**config.mk**
```make
export PLATFORM = ihp-sg13g2
export DESIGN_NAME = window_filter_3x3
export DESIGN_NICKNAME = d
export VERILOG_FILES = /design/src/rtl/window_filter_3x3.sv
export SDC_FILE = /design/constraint.sdc
export NUM_CORES = 1
export LEC_CHECK = 0
export ABC_AREA = 1
export BUFFER_PORTS_ARGS = -buffer_cell sg13g2_buf_2
export CAP_MARGIN = 25
export CORE_ASPECT_RATIO = 1.75
export CORE_MARGIN = 24
export CORE_UTILIZATION = 48
export CTS_CLUSTER_SIZE = 4
export DETAILED_ROUTE_END_ITERATION = 10
export MAX_ROUTING_LAYER = Metal4
export PLACE_DENSITY = 0.74
export SLEW_MARGIN = 20
export SYNTH_ARGS = -nofsm -noshare
export SYNTH_HDL_FRONTEND = slang
export SYNTH_SLANG_ARGS = --single-unit
```
**constraint.sdc**
```tcl
create_clock -name clk -period 5.28 [get_ports clk]
set_input_delay 0.264 -clock clk [delete_from_list [all_inputs] [get_ports clk]]
set_output_delay 0.264 -clock clk [all_outputs]
set_load 0.05 [all_outputs]
```
**src/rtl/window_filter_3x3.sv**
```systemverilog
// 3x3 neighbourhood filter: window shift registers plus a two-stage
// arithmetic pipeline with pass, Gaussian, Sobel and sharpen kernels.
`timescale 1ns/1ps
module window_filter_3x3 #(
    parameter int WIDTH      = 320,
    parameter int HEIGHT     = 240,
    parameter int DATA_WIDTH = 8
) (
    input  logic                  clk,
    input  logic                  reset,
    input  logic                  pixel_valid,
    input  logic                  frame_start,
    input  logic [1:0]            mode,
    input  logic [DATA_WIDTH-1:0] line0,
    input  logic [DATA_WIDTH-1:0] line1,
    input  logic [DATA_WIDTH-1:0] line2,
    output logic [DATA_WIDTH-1:0] pixel_out,
    output logic                  out_valid
);

    localparam int DW = DATA_WIDTH;
    localparam int CW = $clog2(WIDTH);
    localparam int RW = $clog2(HEIGHT);
    localparam int GW = DW + 4;
    localparam int SW = DW + 3;
    localparam int HW = DW + 4;
    localparam logic [DW-1:0] MAX = {DW{1'b1}};

    logic [DW-1:0] p [3][3];
    logic [CW-1:0] col, cur_col;
    logic [RW-1:0] row, cur_row;
    logic          pix_edge;

    logic          w_valid, w_edge;
    logic [1:0]    w_mode;

    logic [GW-1:0]        g_sum;
    logic [SW-1:0]        gx_p, gx_n, gy_p, gy_n;
    logic signed [SW-1:0] gx, gy;
    logic [SW-1:0]        ax, ay, s_sum;
    logic signed [HW-1:0] sh;

    logic                 a_valid, a_edge;
    logic [1:0]           a_mode;
    logic [DW-1:0]        a_p11, a_gauss;
    logic [SW-1:0]        a_sobel;
    logic signed [HW-1:0] a_sharp;
    logic [DW-1:0]        res;

    // position of the pixel being accepted; frame_start forces (0,0)
    always_comb begin
        cur_col  = frame_start ? '0 : col;
        cur_row  = frame_start ? '0 : row;
        pix_edge = (cur_row < RW'(2)) || (cur_col < CW'(2));
    end

    // shift the new column into the right-hand side of the window
    always_ff @(posedge clk or posedge reset) begin
        if (reset) begin
            for (int i = 0; i < 3; i++)
                for (int j = 0; j < 3; j++)
                    p[i][j] <= '0;
        end else if (pixel_valid) begin
            for (int i = 0; i < 3; i++) begin
                p[i][0] <= p[i][1];
                p[i][1] <= p[i][2];
            end
            p[0][2] <= line0;
            p[1][2] <= line1;
            p[2][2] <= line2;
        end
    end

    // column/row counters point at the next pixel to arrive
    always_ff @(posedge clk or posedge reset) begin
        if (reset) begin
            col <= '0;
            row <= '0;
        end else if (pixel_valid) begin
            if (cur_col == CW'(WIDTH - 1)) begin
                col <= '0;
                row <= (cur_row == RW'(HEIGHT - 1)) ? '0 : cur_row + RW'(1);
            end else begin
                col <= cur_col + CW'(1);
                row <= cur_row;
            end
        end
    end

    // side-band flags travelling with the window contents
    always_ff @(posedge clk or posedge reset) begin
        if (reset) begin
            w_valid <= 1'b0;
            w_edge  <= 1'b0;
            w_mode  <= '0;
        end else begin
            w_valid <= pixel_valid;
            if (pixel_valid) begin
                w_edge <= pix_edge;
                w_mode <= mode;
            end
        end
    end

    // kernel sums over the current window
    always_comb begin
        g_sum = GW'(p[0][0]) + (GW'(p[0][1]) << 1) + GW'(p[0][2])
              + (GW'(p[1][0]) << 1) + (GW'(p[1][1]) << 2)
              + (GW'(p[1][2]) << 1) + GW'(p[2][0])
              + (GW'(p[2][1]) << 1) + GW'(p[2][2]) + GW'(8);
        gx_p  = SW'(p[0][2]) + (SW'(p[1][2]) << 1) + SW'(p[2][2]);
        gx_n  = SW'(p[0][0]) + (SW'(p[1][0]) << 1) + SW'(p[2][0]);
        gy_p  = SW'(p[2][0]) + (SW'(p[2][1]) << 1) + SW'(p[2][2]);
        gy_n  = SW'(p[0][0]) + (SW'(p[0][1]) << 1) + SW'(p[0][2]);
        gx    = $signed(gx_p - gx_n);
        gy    = $signed(gy_p - gy_n);
        ax    = gx[SW-1] ? $unsigned(-gx) : $unsigned(gx);
        ay    = gy[SW-1] ? $unsigned(-gy) : $unsigned(gy);
        s_sum = ax + ay;
        sh    = $signed((HW'(p[1][1]) << 2) + HW'(p[1][1])
              - (HW'(p[0][1]) + HW'(p[1][0])
              + HW'(p[1][2]) + HW'(p[2][1])));
    end

    // stage A: capture sums and per-pixel mode/edge
    always_ff @(posedge clk or posedge reset) begin
        if (reset) begin
            a_valid <= 1'b0;
            a_edge  <= 1'b0;
            a_mode  <= '0;
            a_p11   <= '0;
            a_gauss <= '0;
            a_sobel <= '0;
            a_sharp <= '0;
        end else begin
            a_valid <= w_valid;
            if (w_valid) begin
                a_edge  <= w_edge;
                a_mode  <= w_mode;
                a_p11   <= p[1][1];
                a_gauss <= DW'(g_sum >> 4);
                a_sobel <= s_sum;
                a_sharp <= sh;
            end
        end
    end

    // clamp and select the kernel result; border pixels are forced to 0
    always_comb begin
        res = '0;
        case (a_mode)
            2'd0: res = a_p11;
            2'd1: res = a_gauss;
            2'd2: res = (a_sobel > SW'(MAX)) ? MAX : a_sobel[DW-1:0];
            default: begin
                if (a_sharp[HW-1])
                    res = '0;
                else if ($unsigned(a_sharp) > HW'(MAX))
                    res = MAX;
                else
                    res = a_sharp[DW-1:0];
            end
        endcase
        if (a_edge)
            res = '0;
    end

    // stage B: registered output
    always_ff @(posedge clk or posedge reset) begin
        if (reset) begin
            pixel_out <= '0;
            out_valid <= 1'b0;
        end else begin
            out_valid <= a_valid;
            if (a_valid)
                pixel_out <= res;
        end
    end

endmodule

```
---- Yosys cells after proc, flatten, opt, wreduce, memory -nomap -nowiden ----
Cells that the tools add are included.
word-level totals
  input port bits ......................... 30
  register bits ........................... 145
  logic and storage cells ................. 74
  output and inout port bits .............. 9
cells by class
  reductions and logical operators ........ 2
  eq/ne operators ......................... 4
  order comparisons ....................... 4
  add/subtract/negate cells ............... 29
  mux-type cells .......................... 12
operator list
  operator                                                                           count
  10-bit by 8-bit adder with 11-bit output                                           7
  8-bit 2-to-1 mux                                                                   7
  8-bit by 9-bit adder with 10-bit output                                            5
  12-bit by 8-bit adder with 12-bit output                                           2
  12-bit by 9-bit adder with 12-bit output                                           2
  8-bit one-hot mux with 3 select lines                                              1
  11-bit 2-to-1 mux                                                                  2
  11-bit negation                                                                    2
  11-bit subtractor                                                                  2
  9-bit 2-to-1 mux                                                                   2
  11-bit by 9-bit adder with 12-bit output                                           1
  12-bit by 10-bit adder with 12-bit output                                          1
  12-bit by 4-bit adder with 12-bit output (second input constant)                   1
  12-bit by 8-bit greater-than comparator with 1-bit output (second input constant)  1
  11-bit by 11-bit subtractor with 12-bit output                                     1
  11-bit adder                                                                       1
  11-bit by 8-bit greater-than comparator with 1-bit output (second input constant)  1
  9-bit by 8-bit adder with 10-bit output                                            1
  8-bit by 8-bit adder with 9-bit output                                             1
  9-bit by 1-bit adder with 9-bit output (second input constant)                     1
  9-bit == test (second input constant)                                              1
  9-bit by 2-bit < comparator with 1-bit output (second input constant)              1
  8-bit by 1-bit adder with 8-bit output (second input constant)                     1
  8-bit == test (second input constant)                                              1
  5 further kinds                                                                    5

---- Logic depth before layout (Yosys ltp) ----
Gate-level depths: netlist of the first run.
  word-level depth ........................ 9
  mapped depth ............................ 45
  depth with buffers taken out ............ 44

---- Worst setup path after synthesis of the first run ----
Ideal clock, no wire load.
  path type ............................... flip-flop to flip-flop
  from .................................... register p[52] in the netlist's numbering
  to ...................................... register a_sobel[10]
  arrival time ............................ 2886 ps
  period minus slack after synthesis ...... 3002 ps
  setup time .............................. 116 ps
  stages on the path, launching flop included .. 37
  data required time ...................... 5164 ps
  buffers on the path ..................... 1
  setup slack ............................. 2278 ps
  cells stage by stage .................... dfrbpq_1 > buf_16 > xor2_1 > xnor2_1 > xnor2_1 > xnor2_1 > xnor2_1 > xnor2_1 > xnor2_1 > nand2_2 > nand2_2 > nand2_2 > nand2_2 > nand2_2 > nand2_2 > nand2_2 > nand2_2 > nand2_2 > nand2_2 > nand2_2 > nand2_2 > inv_8 > nand2_2 > xnor2_1 > xnor2_1 > nand2_2 > nand2_2 > nand2_2 > nand2_2 > nand2_2 > nand2_2 > o21ai_1 > o21ai_1 > nand3_1 > nand2_1 > nand2_2 > nand2_2
on the way
  cells in the longest elaborated chain, start to end .. 6
  elaborated cells on any way between the ends .. 10
  classes of those cells .................. add/sub (8); mux (2)
RTL lines
  item                                      line  source
  from (decl)                               29    logic [DW-1:0] p [3][3];
  from (signal, indexed assignment)         65    p[i][0] <= p[i][1];
  from (signal, indexed assignment)         66    p[i][1] <= p[i][2];
  8-bit by 9-bit adder with 10-bit output   111   gx_p = SW'(p[0][2]) + (SW'(p[1][2]) << 1) + SW'(p[2][2]);
  10-bit by 8-bit adder with 11-bit output  111
  11-bit subtractor                         115   gx = $signed(gx_p - gx_n);
  11-bit negation                           117   ax = gx[SW-1] ? $unsigned(-gx) : $unsigned(gx);
  11-bit 2-to-1 mux                         117
  11-bit adder *                            119   s_sum = ax + ay;
  to (signal assigned)                      142   a_sobel <= s_sum;
  to (decl)                                 46    logic [SW-1:0] a_sobel;
Mark *: on every way between the ends. The rest lies on a longest branch, timed or not.
A chain may end at the register's enable or synchronous reset.

---- Worst setup path after layout of the first run ----
  from .................................... register p[0] in the netlist's numbering
  to ...................................... register a_sobel[10]
on the way
  cells in the longest elaborated chain, start to end .. 5
  elaborated cells on any way between the ends .. 9
  classes of those cells .................. add/sub (7); mux (2)
RTL lines
  item                                                                line
  10-bit by 8-bit adder with 11-bit output, on equally long branches  111, 113
  11-bit subtractor, on equally long branches                         115, 116
  11-bit negation, on equally long branches                           117, 118
  11-bit 2-to-1 mux, on equally long branches                         117, 118
  11-bit adder *                                                      119
Marks and branches as above.

==> metrics.txt, run 1 <==
status=finished with violations; failing checks=max-fanout violations; Slew Limit Headroom=0.747; tap cells=0; Post-layout nets=1752; Final Hold Vio Count=0; min Tclk post-route=~3.4 ns; clock sinks=between 100 and 150; leading area contributor after synthesis=dfrbpq_1; fin util=0.522; PortBufs=38; post-DR wirelength/cell=about 22 um; H-tree levels=5; total gr overflow=0; CP Data Arrival Time=3.66 ns; GRT Total Usage=0.105; Core Area=44100 sq um; buffer and inverter count on the worst path=3; Worst EP required=approximately 5.5 ns; clock latency on the worst-skew pair=about 0.38 ns; final worst-path cycle share=0.643; Routed Antenna Nets=0; Chip Height=~330 um; Primary FF master, synth=dfrbpq_1; dominant cells by area after synthesis=dfrbpq_1 33%, xnor2_1 14%, nand2_1 9.4%; Worst Skew=around 0.010 ns; layout cell share with drive strength beyond 1=0.0847; clk buf depth=3; initial core utilization=0.489; I/O pins=39; DRC=0; Avg Cell Area, Syn=12.9 sq um; worst-margin pin slew=between 0.6 and 0.7 ns; count leader, synth=nand2_1; Die ar.=approximately 68000 sq um; max-fanout violation count=1; most used cell along the critical path=nand2_2; flops & latches, synth=about 140; n_diodes=0; clock transition at the registers of the reported paths=~0.03 ns; post-synthesis cell area=roughly 22000 sq um; vias=between 10000 and 15000; Crit. End Element=flop; WL final=38100 um; area growth from synthesis to final layout=6.71%; Setup Viol. Count Final=0; TritonCTS clock tree=built; DR iter-0 viols=between 500 and 600; RSZ-0062 raised after global routing=false; register area share after synthesis=0.327; die width=roughly 210 um; max cap viols=0; r2r setup slk=1.89 ns; commonest cells in the netlist=280 x nand2_1, 205 x xnor2_1, 159 x inv_1, 155 x o21ai_1, 144 x dfrbpq_1; hold crit path type=in -> reg; Max Fanout on Critical Path=6; Yosys warnings=1; TritonCTS Buffers=49; Largest delay share family, worst path=simple AND/OR/NAND/NOR gates; Startpoint Class=flop; DR pass1 iterations=5; achievable frequency=between 200 and 300 MHz; CTS root buf=buf_8; FP Rows=73; DP HPWL=around 31000 um; largest net degree at the start of global routing=17; max-slew violation count=0; vias in the first global route=9882; post-synthesis cell count=approximately 1700; Yosys top cell area share=0.327; fillers=around 2600; Avg Vias per Cell=~6; synth unique cells=32; first-pass GRT wire length=about 61000 um; Mapped Nets=1700; setup tns final=0 ns; CP max stage cell=dfrbpq_1; CP max stage delay=about 0.22 ns; antenna violations before repair=0; GP Congestion=between 0.5 and 0.6; Worst Path Class, Setup=reg -> reg
[kinds of logic (layout without fill, tap and decap cells)]
family                    count (synthesis)  in the layout  synth area share
AOI/OAI and AO/OA                       318            318             0.139
xor gates and xnor gates                306            306             0.206
muxes                                     3              3           0.00252
buffers and inverters                   273            339            0.0913
DFF                                     144            144             0.327
and+or+nand+nor                         626            626             0.235
[metal layers]
metal / routed length (um) / vias up / track usage
Metal1: - / 5495 / -
Metal2: 22700 / 4442 / 0.216
Metal3: 13500 / 250 / 0.0985
Metal4: 2010 / 0 / 0.00306
Metal5: 0 / - / -
[placed cells by master, fill, tap and decap left out, drive strengths merged, types with 12 or more instances in the layout]
cell	Yosys	routed
dfrbpq	144	144
inv	168	184
a21oi	134	134
xor2	101	101
a22oi	12	12
o21ai	155	155
nand2b	30	30
xnor2	205	205
buf	105	151
nor2	118	118
nand2	321	321
nor2b	51	51
nand3	63	63
a21o	17	17
and2	19	19
[worst min-delay path, stage by stage]
cell     delay, ns
buf_2         0.06
nand2_1       0.03
o21ai_1       0.04
[through the flow]
| step | std cells | hold WS (ns) | instance area (sq um) | worst slack (ns) |
|---|---|---|---|---|
| 2_1_floorplan | 1670 | 0.191 | 21600 | 2.28 |
| 3_3_place_gp | 1667 | 0.279 | 21400 | 2.05 |
| 3_5_place_dp | 1667 | 0.283 | 21400 | 1.92 |
| 4_1_cts | 1734 | 0.000175 | 23000 | 1.90 |
| 5_1_grt | 1736 | 0.000691 | 23000 | 1.49 |
| 6_report | 1736 | 0.0480 | 23000 | 1.89 |
[state kept, by name, summed over array words and instances, names as in the netlist]
register   cells
a_sharp       12
row            8
col            9
w_edge         1
a_valid        1
a_sobel       10
a_mode         2
w_mode         2
a_edge         1
a_gauss        8
a_p11          8
w_valid        1
pixel_out      8
out_valid      1
p             72
[final timing paths]
kind,start,depth (start not counted),end
setup / recovery,p[0],36,a_sobel[10]
min in group asynchronous,reset,2,p[70]
hold / removal,line1[3],3,p[27]
hold reg to reg,pixel_out[1],2,pixel_out[1]
setup reg to reg,p[0],36,a_sobel[10]
max in group asynchronous,reset,7,p[56]
[final cells by class]
type                            instances  area [sq um]  area share
Multi-Input combinational cell       1253         12600       0.545
Inverter                              168           953      0.0414
Timing Repair Buffer                  106           875      0.0380
Clock inverter                         16          87.1     0.00378
Clock buffer                           49          1500      0.0653
Sequential cell                       144          7050       0.306
[timing repair]
action                                 in CTS  in global routing
gates resized for setup                     0                  0
setup buffers                               0                  0
hold buffers                                2                  2
endpoints found under the hold margin       2                  2
Power of run 1 is not shown: default switching activity piles up to over one toggle a cycle in this logic, so the estimate is an artifact.
==> run 2: changes to the inputs <==
Clock period 5.28 ns to 3.4 ns, I/O delays scaled along.
==> metrics.txt, run 2 (synthesis results as in run 1) <==
status=finished with violations; failing checks=max-fanout violations; Metal4 WL=1840 um (-8.2%); Hold Path Cell Cnt=4 (+1); Worst Skew=0.0187 ns (+0.00835 ns); Final Hold Vio Count=0 (unchanged); clock sinks=144 (unchanged); GP Congestion=0.559 (-0.11%); Critical path origin=p[24]; n_diodes=0 (unchanged); die width=208 um (unchanged); max cap viols=0 (unchanged); TritonCTS Buffers=49 (unchanged); largest net degree at the start of global routing=17 (unchanged); Placed Cells=1674 (+0.42%); Chip Height=328 um (unchanged); PortBufs=38 (unchanged); layout cell share with drive strength beyond 1=0.104 (+0.0194); Routed Antenna Nets=0 (unchanged); final worst-path cycle share=0.970 (+0.327); DRC=0 (unchanged); vias=10722 (+5.3%); vias in the first global route=10147 (+2.7%); Metal2 WL=23700 um (+4.4%); reg2reg end=a_sobel[9]; clock latency on the worst-skew pair=0.39 ns (about the same); Crit. End Element=flop; fillers=2550 (-2.4%); max-slew violation count=0 (unchanged); TritonCTS clock tree=built; CP max stage cell=dfrbpq_2; Area after DPL=21400 sq um (+0.25%); Die ar.=68400 sq um (unchanged); Post-layout nets=1841 (+5.1%); DR iter-0 viols=617 (+6.9%); commonest non-fill, non-tap cell in the layout=nand2_1; WL final=39300 um (+3.1%); tap cells=0 (unchanged); Core Area=44100 sq um (unchanged); hold crit path type=in -> reg; Final Instance Area=24000 sq um (+4.4%); FP Rows=73 (unchanged); Worst Path Class, Setup=reg -> reg; clock transition at the registers of the reported paths=0.02 ns (about the same); routed wl Metal3=13800 um (+2.6%); area growth from synthesis to final layout=11.4%; antenna violations before repair=0 (unchanged); Slew Limit Headroom=0.751 (+0.00336); Startpoint Class=flop; worst-margin pin slew=0.625 ns (-0.00844 ns); cells on worst reg2reg path=34 (-5.6%); most frequent cells in the layout=263 x nand2_1, 205 x xnor2_1, 172 x inv_1; r2r setup slk=0.10 ns (-1.78 ns); Place WS=0.0535 ns (-1.87 ns); max reg flops=72 (unchanged); Top Metal Used=Metal4; Setup Viol. Count Final=0 (unchanged); fin worst setup slack=0.103 ns (-1.78 ns); Top Registers=p (72), a_sharp (12), a_sobel (10); Avg Vias per Cell=5.88 (+0.12%); GRT Total Usage=0.106 (+0.000490); achievable frequency=303 MHz (+3.0%); final std cells w/o fill=1825 (+5.1%); Worst EP required=3.66 ns (-1.88 ns); min Tclk post-route=3.30 ns (-0.0975 ns); post-DR wirelength/cell=21.6 um (-1.9%); hold path startpoint=frame_start; setup tns final=0 ns (unchanged); FF-to-FF Start=p[24]; CP max stage delay=0.20 ns (-0.02 ns); I/O pins=39 (unchanged); Hold EP=row[6]; H-tree levels=5 (unchanged); clk buf depth=3 (unchanged); CTS root buf=buf_8; RSZ-0062 raised after global routing=true; DP HPWL=31200 um (+0.74%); CP Data Arrival Time=3.55 ns (-0.11 ns); max-fanout violation count=1 (unchanged); Reg with most FFs=p; DR pass1 iterations=4 (-1); Max Fanout on Critical Path=4 (-2); first-pass GRT wire length=61900 um (+1.0%); most used cell along the critical path=buf_1; initial core utilization=0.489 (unchanged); total gr overflow=0 (unchanged)
==> run 2: per-stage QoR <==
step            util  hold slack (ns)
2_1_floorplan      -            0.191
3_3_place_gp   0.486            0.255
3_5_place_dp   0.486            0.251
4_1_cts        0.533           0.0583
5_1_grt        0.545           0.0525
6_report       0.545           0.0900
==> run 2: critical path: cells and delay by family, from the launching register on <==
family | cells | cell delay [ns]
DFF | 1 | 0.20
and+or+nand+nor | 12 | 0.80
AOI/OAI and AO/OA | 5 | 0.55
xor gates and xnor gates | 5 | 0.79
buffers and inverters | 12 | 0.85
==> run 2: timing repair <==
| item | CTS | global route |
|---|---|---|
| resized for setup | 0 | 42 |
| endpoints found under the hold margin | 26 | 0 |
| endpoints found under the setup margin | 0 | 6 |
| setup buffers | 0 | 57 |
| hold buffers | 29 | 0 |
==> run 2: worst max-delay path by stage <==
stage,depth (start not counted),to,slack [ns]
global placement,38,a_sobel[10],0.19
detailed placement,36,a_sobel[10],0.05
finish,34,a_sobel[9],0.10
CTS,37,a_sobel[10],0.04
floorplan,36,a_sobel[10],0.40
global route,40,a_sobel[10],-0.19
==> run 2: metal layers <==
metal | global-route usage | up-vias
Metal1 | - | 5662
Metal2 | 0.217 | 4811
Metal3 | 0.101 | 249
Metal4 | 0.00127 | 0
Metal5 | - | -
==> run 2: area by class of cell <==
type | instances | area (sq um) | area share
Multi-Input combinational cell | 1253 | 12700 | 0.527
Sequential cell | 144 | 7070 | 0.294
Timing Repair Buffer | 195 | 1750 | 0.0729
Clock buffer | 49 | 1500 | 0.0626
Inverter | 168 | 962 | 0.0400
Clock inverter | 16 | 87.1 | 0.00362
Power of run 2 is left out for the same reason.
==> run 3: changes to the inputs <==
Settings changed: ABC_AREA 1 to 0, PLACE_DENSITY 0.74 to 0.73.
==> metrics.txt, run 3 <==
status=finished with violations; failing checks=max-fanout violations, negative setup slack; achievable frequency=290 MHz (-4.3%); Largest delay share family, worst path=simple AND/OR/NAND/NOR gates; commonest cells in the netlist=216 x xnor2_1, 195 x o21ai_1, 194 x nand2_1, 171 x a21oi_1, 165 x buf_1; Worst EP required=3.58 ns (-0.08 ns); total gr overflow=0 (unchanged); clock transition at the registers of the reported paths=0.02 ns (about the same); Final Hold Vio Count=0 (unchanged); clock latency on the worst-skew pair=0.31 ns (-0.08 ns); I/O pins=39 (unchanged); layout cell share with drive strength beyond 1=0.0761 (-0.0280); tap cells=0 (unchanged); Reg with most FFs=p; Max Fanout on Critical Path=4 (unchanged); TritonCTS Buffers=49 (unchanged); buffer and inverter count on the worst path=4 (-8); Critical path origin=p[1]; CP max stage cell=or4_1; DR pass1 iterations=5 (+1); synth unique cells=35 (+9.4%); Startpoint Class=flop; clk buf depth=3 (unchanged); die width=225 um (+7.9%); max reg flops=72 (unchanged); cells on worst reg2reg path=23 (-32%); H-tree levels=5 (unchanged); post-DR wirelength/cell=24.5 um (+14%); min Tclk post-route=3.44 ns (+0.147 ns); area growth from synthesis to final layout=15.4%; PortBufs=38 (unchanged); hold slack=0.0473 ns (-0.0427 ns); GP Congestion=0.586 (+4.8%); CP max stage delay=0.23 ns (+0.03 ns); hold crit path type=in -> reg; Critical Path End=a_sobel[9]; largest net degree at the start of global routing=17 (unchanged); Setup Viol. Count Final=2 (+2); clock sinks=144 (unchanged); vias=14613 (+36%); DP HPWL=44300 um (+42%); Chip Height=357 um (+8.8%); commonest non-fill, non-tap cell in the layout=buf_1; max-fanout violation count=1 (unchanged); r2r setup slk=-0.04 ns (-0.15 ns); fin worst setup slack=-0.0443 ns (-0.147 ns); Core Area=54100 sq um (+23%); count leader, synth=xnor2_1; Primary FF master, synth=dfrbpq_1; Slew Limit Headroom=0.766 (+0.0150); register area share after synthesis=0.269 (-0.0581); Top Registers=p (72), a_sharp (12), a_sobel (10); Yosys warnings=1 (unchanged); flops & latches, synth=144 (unchanged); post-synthesis cell area=26200 sq um (+22%); max cap viols=0 (unchanged); CTS root buf=buf_16; Avg Cell Area, Syn=13.1 sq um (+1.3%); Post-layout nets=2288 (+24%); post-synthesis cell count=2005 (+20%); worst-margin pin slew=0.588 ns (-0.0377 ns); DR iter-0 viols=1129 (+83%); FP Rows=81 (+11%); first-pass GRT wire length=85700 um (+38%); Worst Skew=0.0224 ns (+0.00365 ns); Metal4 WL=5150 um (+180%); most frequent cells in the layout=329 x buf_1, 216 x xnor2_1, 195 x o21ai_1; Crit. End Element=flop; final worst-path cycle share=1.01 (+0.0433); n_diodes=0 (unchanged); GRT Total Usage=0.125 (+0.0189); DRC=0 (unchanged); critical path depth in cells=23 (-32%); crit path cell chain=xnor2_1, xor2_1, buf_1, buf_2, and2_1, or4_1, nand4_1, buf_2, o21ai_1, a221oi_1, nor4_2, a221oi_1, buf_1, a21o_1, nor4_2, a221oi_1, or4_1, nand3_1, nand4_1, and3_2, o21ai_1, nand4_1, nand3_1; leading area contributor after synthesis=dfrbpq_1; RSZ-0062 raised after global routing=true; Yosys top cell area share=0.269 (-0.0581); Mapped Nets=2035 (+20%); antenna violations before repair=0 (unchanged); vias in the first global route=13028 (+28%); Avg Vias per Cell=6.43 (+9.5%); FF-to-FF Start=p[1]; dominant cells by area after synthesis=dfrbpq_1 27%, xnor2_1 12%, o21ai_1 6.7%; Worst Path Class, Setup=reg -> reg; CP Data Arrival Time=3.62 ns (+0.07 ns); reg2reg end=a_sobel[9]; max-slew violation count=0 (unchanged); Metal2 WL=32100 um (+36%); Die ar.=80300 sq um (+17%); Routed Antenna Nets=0 (unchanged); routed wl Metal3=18500 um (+34%); TritonCTS clock tree=built; initial core utilization=0.485 (-0.00394); WL final=55700 um (+42%)
==> run 3: metrics by stage <==
| stage | utilization | setup TNS, ns | cell area [sq um] | cells | setup slack [ns] |
|---|---|---|---|---|---|
| after CTS | 0.546 | 0 | 29500 | 2213 | 0.00143 |
| after detailed placement | 0.499 | -0.549 | 27000 | 2133 | -0.158 |
| after floorplan | - | 0 | 26200 | 2005 | 0.272 |
| after global routing | 0.560 | -1.80 | 30300 | 2272 | -0.411 |
| final | 0.560 | -0.0643 | 30300 | 2272 | -0.0443 |
| after global placement | 0.499 | -0.0863 | 27000 | 2133 | -0.0563 |
==> run 3: per-layer routing <==
metal | vias up | GRT usage | share of wire
Metal1 | 7372 | - | -
Metal2 | 6549 | 0.262 | 0.58
Metal3 | 692 | 0.105 | 0.33
Metal4 | 0 | 0.0141 | 0.092
Metal5 | - | - | 0
==> run 3: kinds of logic after synthesis <==
group | Yosys count | synth area share
XOR/XNOR | 291 | 0.161
AO/OA/AOI/OAI | 493 | 0.189
buffers and inverters | 285 | 0.0878
AND/OR/NAND/NOR | 697 | 0.228
multiplexers | 95 | 0.0657
flip-flops | 144 | 0.269
==> run 3: worst min path at each step <==
stage                     cells after the start           end  slack (ns)    startpoint
after CTS                                     3          p[3]       0.002      line2[3]
after floorplan                               0       a_valid        0.19       w_valid
after global routing                          3          p[5]        0.05      line2[5]
final                                         3          p[5]        0.05      line2[5]
after detailed placement                      2  pixel_out[6]        0.28  pixel_out[6]
after global placement                        2  pixel_out[4]        0.28  pixel_out[4]
==> run 3: final cells by class <==
cell class / instances / area (sq um)
Clock buffer: 49 / 2220
Inverter: 55 / 299
Fill cell: 3034 / 23800
Sequential cell: 144 / 7070
Timing Repair Buffer: 432 / 3590
Multi-Input combinational cell: 1576 / 17000
Clock inverter: 16 / 87.1
==> run 3: worst min-delay path, stage by stage <==
cell and delay (ns):
buf_2 0.06, nand2_1 0.04, o21ai_1 0.04
==> run 3: what timing repair did <==
item,4_1_cts,5_1_grt
hold buffers,4,13
resized for setup,6,49
hold endpoints to repair,4,13
setup buffers,11,47
pin swaps,23,57
setup endpoints to repair,5,13
Power of run 3 is left out for the same reason.
